$ cat src/rtl/mcs4.sv
// Shared MCS-4 bus types: nibble/byte widths, instruction-cycle phases,
// ROM I/O opcodes and the bus-master command set.
package mcs4;

  typedef logic [3:0] char_t;
  typedef logic [7:0] byte_t;

  typedef enum logic [2:0] {A1, A2, A3, M1, M2, X1, X2, X3} instr_cyc_t;

  typedef enum logic [3:0] {WRR = 4'h2, RDR = 4'hA} ioram_opa_t;

  typedef enum logic [1:0] {CMD_FETCH, CMD_SRC, CMD_WRR, CMD_RDR} bus_cmd_t;

  typedef struct packed {
    bus_cmd_t    op;
    logic [11:0] addr;
    char_t       data;
  } bus_req_t;

  // OPA nibble a master drives at M2 for a ROM I/O command.
  function automatic char_t opa_code(bus_cmd_t op);
    return (op == CMD_RDR) ? char_t'(RDR) : char_t'(WRR);
  endfunction

endpackage

$ cat src/rtl/mcs4_timing_gen.sv
// Free-running 8-phase instruction-cycle counter; sync marks X3 so that
// peripherals can realign their own phase counters.
module mcs4_timing_gen
  import mcs4::*;
(
  input  logic       clk,
  input  logic       rst_n,
  output instr_cyc_t phase,
  output logic       sync
);

  always_ff @(posedge clk or negedge rst_n) begin
    if (!rst_n) phase <= X3;
    else        phase <= instr_cyc_t'(phase + 3'd1);
  end

  assign sync = (phase == X3);

endmodule

$ cat src/rtl/mcs4_bus_master.sv
// MCS-4 bus master: turns one accepted command per instruction cycle into
// the A/M/X nibble sequence on the ROM bus and returns the sampled result.
module mcs4_bus_master
  import mcs4::*;
#(
  parameter int CL_CYCLES = 8
) (
  input  logic        clk,
  input  logic        rst_n,
  output logic        sync,
  output logic        cl_rom,
  output logic        cm_rom,
  output char_t       dbus_out,
  input  char_t       dbus_in,
  input  logic        cmd_valid,
  output logic        cmd_ready,
  input  bus_cmd_t    cmd_op,
  input  logic [11:0] cmd_addr,
  input  char_t       cmd_data,
  output logic        rsp_valid,
  output byte_t       rsp_data,
  output char_t       rsp_io
);

  localparam int CLW = (CL_CYCLES > 0) ? $clog2(CL_CYCLES + 1) : 1;

  instr_cyc_t     phase;
  logic [CLW-1:0] cl_cnt;
  logic           act;
  bus_req_t       req;
  byte_t          cap;
  logic           accept;

  mcs4_timing_gen u_timing (
    .clk   (clk),
    .rst_n (rst_n),
    .phase (phase),
    .sync  (sync)
  );

  // cl_rom is registered so it is high during reset even when CL_CYCLES = 0.
  always_ff @(posedge clk or negedge rst_n) begin
    if (!rst_n) begin
      cl_cnt <= CLW'(CL_CYCLES);
      cl_rom <= 1'b1;
    end else begin
      if (cl_cnt != '0) cl_cnt <= cl_cnt - CLW'(1);
      cl_rom <= (cl_cnt > CLW'(1));
    end
  end

  assign cmd_ready = (phase == X3) && !cl_rom;
  assign accept    = cmd_valid && cmd_ready;

  always_ff @(posedge clk or negedge rst_n) begin
    if (!rst_n) begin
      act <= 1'b0;
      req <= '0;
    end else if (phase == X3) begin
      act <= accept;
      if (accept) req <= '{op: cmd_op, addr: cmd_addr, data: cmd_data};
    end
  end

  // Fetched nibbles collect in cap so rsp_data only changes on a pulse.
  always_ff @(posedge clk or negedge rst_n) begin
    if (!rst_n) begin
      cap       <= '0;
      rsp_valid <= 1'b0;
      rsp_data  <= '0;
      rsp_io    <= '0;
    end else begin
      rsp_valid <= act && (phase == X2);
      if (act) begin
        case (phase)
          M1: cap[7:4] <= dbus_in;
          M2: cap[3:0] <= dbus_in;
          X2: begin
            rsp_data <= cap;
            rsp_io   <= (req.op == CMD_RDR) ? dbus_in : '0;
          end
          default: ;
        endcase
      end
    end
  end

  always_comb begin
    dbus_out = '0;
    cm_rom   = 1'b0;
    if (act) begin
      case (phase)
        A1: dbus_out = req.addr[3:0];
        A2: dbus_out = req.addr[7:4];
        A3: dbus_out = req.addr[11:8];
        M2: begin
          if (req.op == CMD_WRR || req.op == CMD_RDR) begin
            dbus_out = opa_code(req.op);
            cm_rom   = 1'b1;
          end
        end
        X2: begin
          case (req.op)
            CMD_SRC: begin
              dbus_out = req.data;
              cm_rom   = 1'b1;
            end
            CMD_WRR: dbus_out = req.data;
            default: ;
          endcase
        end
        default: ;
      endcase
    end
  end

endmodule

$ cat config.mk
export PLATFORM = asap7
export DESIGN_NAME = mcs4_bus_master
export DESIGN_NICKNAME = d
export VERILOG_FILES = /design/src/rtl/mcs4.sv /design/src/rtl/mcs4_timing_gen.sv /design/src/rtl/mcs4_bus_master.sv
export SDC_FILE = /design/constraint.sdc
export NUM_CORES = 1
export LEC_CHECK = 0
export ABC_AREA = 1
export BUFFER_PORTS_ARGS = -buffer_cell BUFx2_ASAP7_75t_R
export CAP_MARGIN = 20
export CORE_MARGIN = 0.5
export CORE_UTILIZATION = 45
export CORNER = BC
export DETAILED_ROUTE_END_ITERATION = 10
export GPL_TIMING_DRIVEN = 1
export PLACE_DENSITY = 0.76
export SLEW_MARGIN = 5
export SYNTH_ARGS = -nofsm -noshare
export SYNTH_HDL_FRONTEND = slang
export SYNTH_HIERARCHICAL = 1
export SYNTH_MINIMUM_KEEP_SIZE = 0
export SYNTH_SLANG_ARGS = --single-unit
$ cat constraint.sdc
# times in ps, capacitances in fF
create_clock -name clk -period 196 [get_ports clk]
set_input_delay 9.8 -clock clk [delete_from_list [all_inputs] [get_ports clk]]
set_output_delay 9.8 -clock clk [all_outputs]
set_load 0.5 [all_outputs]
# Word-level counts from Yosys, hierarchy flattened
# Index checks and enable logic that the tools add are counted.
# Widths: inputs -> output; s select.
# word_totals
output_inout_bits,21
word_cells,46
reg_bits,48
# op_classes
reduce_logical,12
n_eq_ne,9
addsub,2
muxes,10
order_cmp,1
# ops
op,count
$mux 4,5
$pmux 4 s5,1
$eq 3x3->1 const B,3
$reduce_and 2->1,4
$eq 3x2->1 const B,2
$eq 2x2->1 const B,2
$gt 4x1->1 const B,1
$reduce_bool 4->1,1
$sub 4x1->4 const B,1
$add 3x1->3 const B,1
$eq 3x1->1 const B,1
$logic_and 1x1->1,3
$logic_not 3->1,1
$mux 1,3
$eq 2x1->1 const B,1
$pmux 1 s2,1
$reduce_or 2->1,1
$logic_not 1->1,1
$logic_or 1x1->1,1

# Depth between registers and ports, before layout
# logic_depth
depth_word,5
ltp_mapped,8
ltp_nobuf,7

# Hierarchy
# Netlist, hierarchy kept.
# modules_own_cells
mod,seq_area_each_um2,cells_per_inst,n_inst,area_each_um2
mcs4_bus_master,17.059,252,1,34.744
mcs4_timing_gen,1.137,11,1,1.895

# Least setup slack after synthesis
# OpenSTA, ideal clock, no wires.
# synth_path
kind,reg-to-reg
startpoint,reg u_timing.phase[0]
endpoint,reg rsp_data[5]
setup_ps,14.7
path_slack_ps,-0.6
stages_incl_launch_ff,8
required_ps,181.3
synth_period_minus_slack_ps,196.6
arrival_ps,181.9
cell_sequence,DFFASRHQNx1 -> INVx1 -> INVx1 -> AND3x1 -> NAND2x2 -> BUFx3 -> NOR2x1 -> AO21x1
# synth_between
elab_chain_cells,2
# synth_lines
item,line_no,text
from (decl),mcs4_timing_gen.sv:8,"output instr_cyc_t phase,"
from (signal assigned),mcs4_timing_gen.sv:14,else phase <= instr_cyc_t'(phase + 3'd1);
$eq 3x3->1,mcs4_bus_master.sv:75,case (phase)
$reduce_and 2->1 (no line),n/a,
to (signal assigned),mcs4_bus_master.sv:79,rsp_data <= cap;
to (decl),mcs4_bus_master.sv:21,"output byte_t rsp_data,"
# No other way between the ends.
# A chain may end at the register's enable or synchronous reset.

# Final worst setup path
# layout_path
startpoint,reg u_timing.phase[1]
endpoint,out dbus_out[1]
# layout_between
elab_chain_cells,3
word_cells_on_any_way,7
# layout_lines
item,line_no,text
$eq 3x3->1 (tied with other cells),mcs4_bus_master.sv:92,case (phase)
$pmux 4 s5 *,mcs4_bus_master.sv:92,
$mux 4 *,mcs4_bus_master.sv:91,if (act) begin
to (decl),mcs4_bus_master.sv:13,"output char_t dbus_out,"
# Mark *: on every way between the ends. The rest lies on a longest branch, timed or not.

==> reports/metrics.yaml <==
floorplanning:
  coreArea_um2: 79.87
  start_util: 0.4588
  die-area_um2: 100.5
  pin_count: 46
  die_x_um: 10.02
  die_y_um: 10.02
  rows: 33
synthesis:
  synthCells: 263
  yosysWarningCount: 33
  syn_avg_cell_area_um2: 0.1393
  syn_area_um2: 36.64
  ys_ff_latch: 48
  synthDistinctLibCells: 22
  ys_seq_area_frac: 0.4966
layout:
  finish.utilization: 0.6334
  nFillCells: 448
  drive_gt1_frac: 0.3875
  area_delta_synth_final_pct: 38.08
  n_antenna_cell: 0
  final_cell_area_um2: 50.59
  fin_nets: 455
  layout_common_cells: "112 x BUFx2, 55 x INVx1, 48 x DFFASRHQNx1, 48 x TIEHIx1, 25 x NAND2x1"
  final_common_cell: "BUFx2"
setup_path:
  start_kind: "register"
  rrSetupSlack_ps: 3
  crit_path_end_kind: "primary output"
  crit_type: "register to primary output"
  required_ps: 186
  cp.arrival_ps: 198
  crit-reg2reg-launch: "u_timing/phase[2]"
  path_max_fanout: 8
  critical_path.startpoint: "u_timing/phase[1]"
  endpoint: "dbus_out[1]"
  ff2ff_path_depth: 7
  rr_endpoint: "req[2]"
clocking:
  cts_sinks: 48
  cts_tree: "built"
  clock_latency_ps: 41
  clk_pin_slew_ps: 31
  cts_max_path_buffers: 2
  cts_buffers: 5
  cts-root-buf: "BUFx2"
  cts_max_level: 2
sta:
  finalHoldViolations: 0
  timing.fmax_mhz: 4820
  finalMaxSlewViolations: 0
  fin_worst_skew_ps: 3.168
  min_period_ps: 207.5
  tns_ps: -43.95
  worst_slack_ps: -11.47
  layout_worst_path_cycle_share: 1.059
  relSlewSlack: 0.6285
  max_slew.worst_pin.slew_ps: 118.9
  setup_viol: 4
  rsz0062_at_grt: "true"
power:
  peakVddDrop_v: 0.003146
  p_total_w: 0.0006559
  p_leak_nw: 24.89
  p_per_area_nw_per_um2: 12960
route:
  wirelength_um: 641
  avgViaCountPerCell: 5.326
  wl_per_cell_um: 1.290
  dr.pass1.iters: 3
  drc: 0
  drtIter0Drc: 32
  route.vias.total: 2647
  drtAntennaViolNets: 0
worst_hold_path:
  hold_class: "input port to register"
  hold_depth: 5
  hold_start: "cmd_addr[6]"
outcome:
  status: "finished, violations left"
  violations: "negative setup slack"
placement:
  place.port_buffers: 45
  post_dp_cell_area_um2: 43.54
  hpwlAfterDp_um: 439.4
  pre_cts_slack_ps: 11.23
  gp_congestion: 0.5108
global_route:
  first_global_vias: 2715
  grt_pass1_wl_mm: 1.137
  grt_use_total: 0.08930
  grt_overflow: 0
  grt_max_degree: 33
job:
  maxCapViolCount: 0
logic make-up after synthesis:
family / Yosys count / synth area share
AOI/OAI and AO/OA: 46 / 0.1305
DFF: 48 / 0.4966
xor gates and xnor gates: 3 / 0.01353
other: 2 / 0.002388
buffers and inverters: 71 / 0.1031
and+or+nand+nor: 93 / 0.2539
flip-flops by register name (all words and copies together) (netlist names):
name,count
rsp_data,8
rsp_io,4
cap,8
cl_rom,1
rsp_valid,1
act,1
req,18
cl_cnt,4
u_timing/phase,3
synth_stat cells (all sizes together):
| cell | n | share of area |
|---|---|---|
| NOR2 | 28 | 0.068 |
| INV | 59 | 0.071 |
| AND3 | 7 | 0.017 |
| TIEHI | 2 | 0.0024 |
| OAI21 | 19 | 0.060 |
| DFFASRHQN | 48 | 0.50 |
| OA21 | 4 | 0.011 |
| XOR2 | 3 | 0.014 |
| AND4 | 2 | 0.0056 |
| NAND3 | 13 | 0.057 |
| AND2 | 8 | 0.019 |
| OR4 | 1 | 0.0028 |
| NAND2 | 34 | 0.084 |
| BUF | 12 | 0.032 |
| AOI21 | 5 | 0.016 |
| AO21 | 18 | 0.043 |
worst max-delay path, stage by stage (launching register included):
cell	delay (ps)
DFFASRHQNx1	53
INVx3	18
NOR2x2	25
NAND3x1	17
NAND2x1	9
NOR2x1	10
AOI21x1	7
BUFx2	14
where the power goes:
group / switching, W / internal (W)
registers: 0.0000140 / 0.000302
logic: 0.0000773 / 0.0000765
clock network: 0.000118 / 0.0000678
total: 0.000210 / 0.000446
area by class of cell:
type | instances | area, µm² | area share
Multi-Input combinational cell | 142 | 15.35 | 0.3035
Tie cell | 48 | 2.100 | 0.04150
Clock buffer | 7 | 0.6124 | 0.01210
Timing Repair Buffer | 126 | 9.652 | 0.1908
Inverter | 59 | 2.668 | 0.05274
Sequential cell | 48 | 18.20 | 0.3597
Tap cell | 66 | 1.925 | 0.03804
Clock inverter | 1 | 0.08748 | 0.001729
worst min-delay path by stage:
stage	to
finish	req[10]
detailed placement	req[16]
global placement	req[4]
CTS	req[10]
floorplan	cl_cnt[3]
global route	rsp_io[3]
timing repair:
| action | CTS | global route |
|---|---|---|
| gates resized for setup | 15 | 9 |
| pin swaps | 3 | 1 |
| setup buffers | 8 | 0 |
| endpoints found under the hold margin | 61 | 0 |
| endpoints found under the setup margin | 5 | 11 |
| hold buffers | 64 | 0 |
metrics by stage:
stage	hold slack (ps)	instances
after global placement	22.78	417
after floorplan	-15.99	309
after CTS	0.8476	497
after global routing	0.2538	497
after detailed placement	23.15	417
final	1.041	497
per-layer routing:
metal  vias to the layer above  wire length, µm  part of all wire  global-route usage
M4                          35               39             0.061             0.02087
M2                        1427              233              0.36              0.1896
M6                           0                0                 0                   0
M3                         113              341              0.53              0.1930
M1                        1072                -                 -                   -
M7                           -                0                 0                   0
M5                           0               27             0.042             0.03185
No activity file was read; power rests on OpenSTA's default activity.
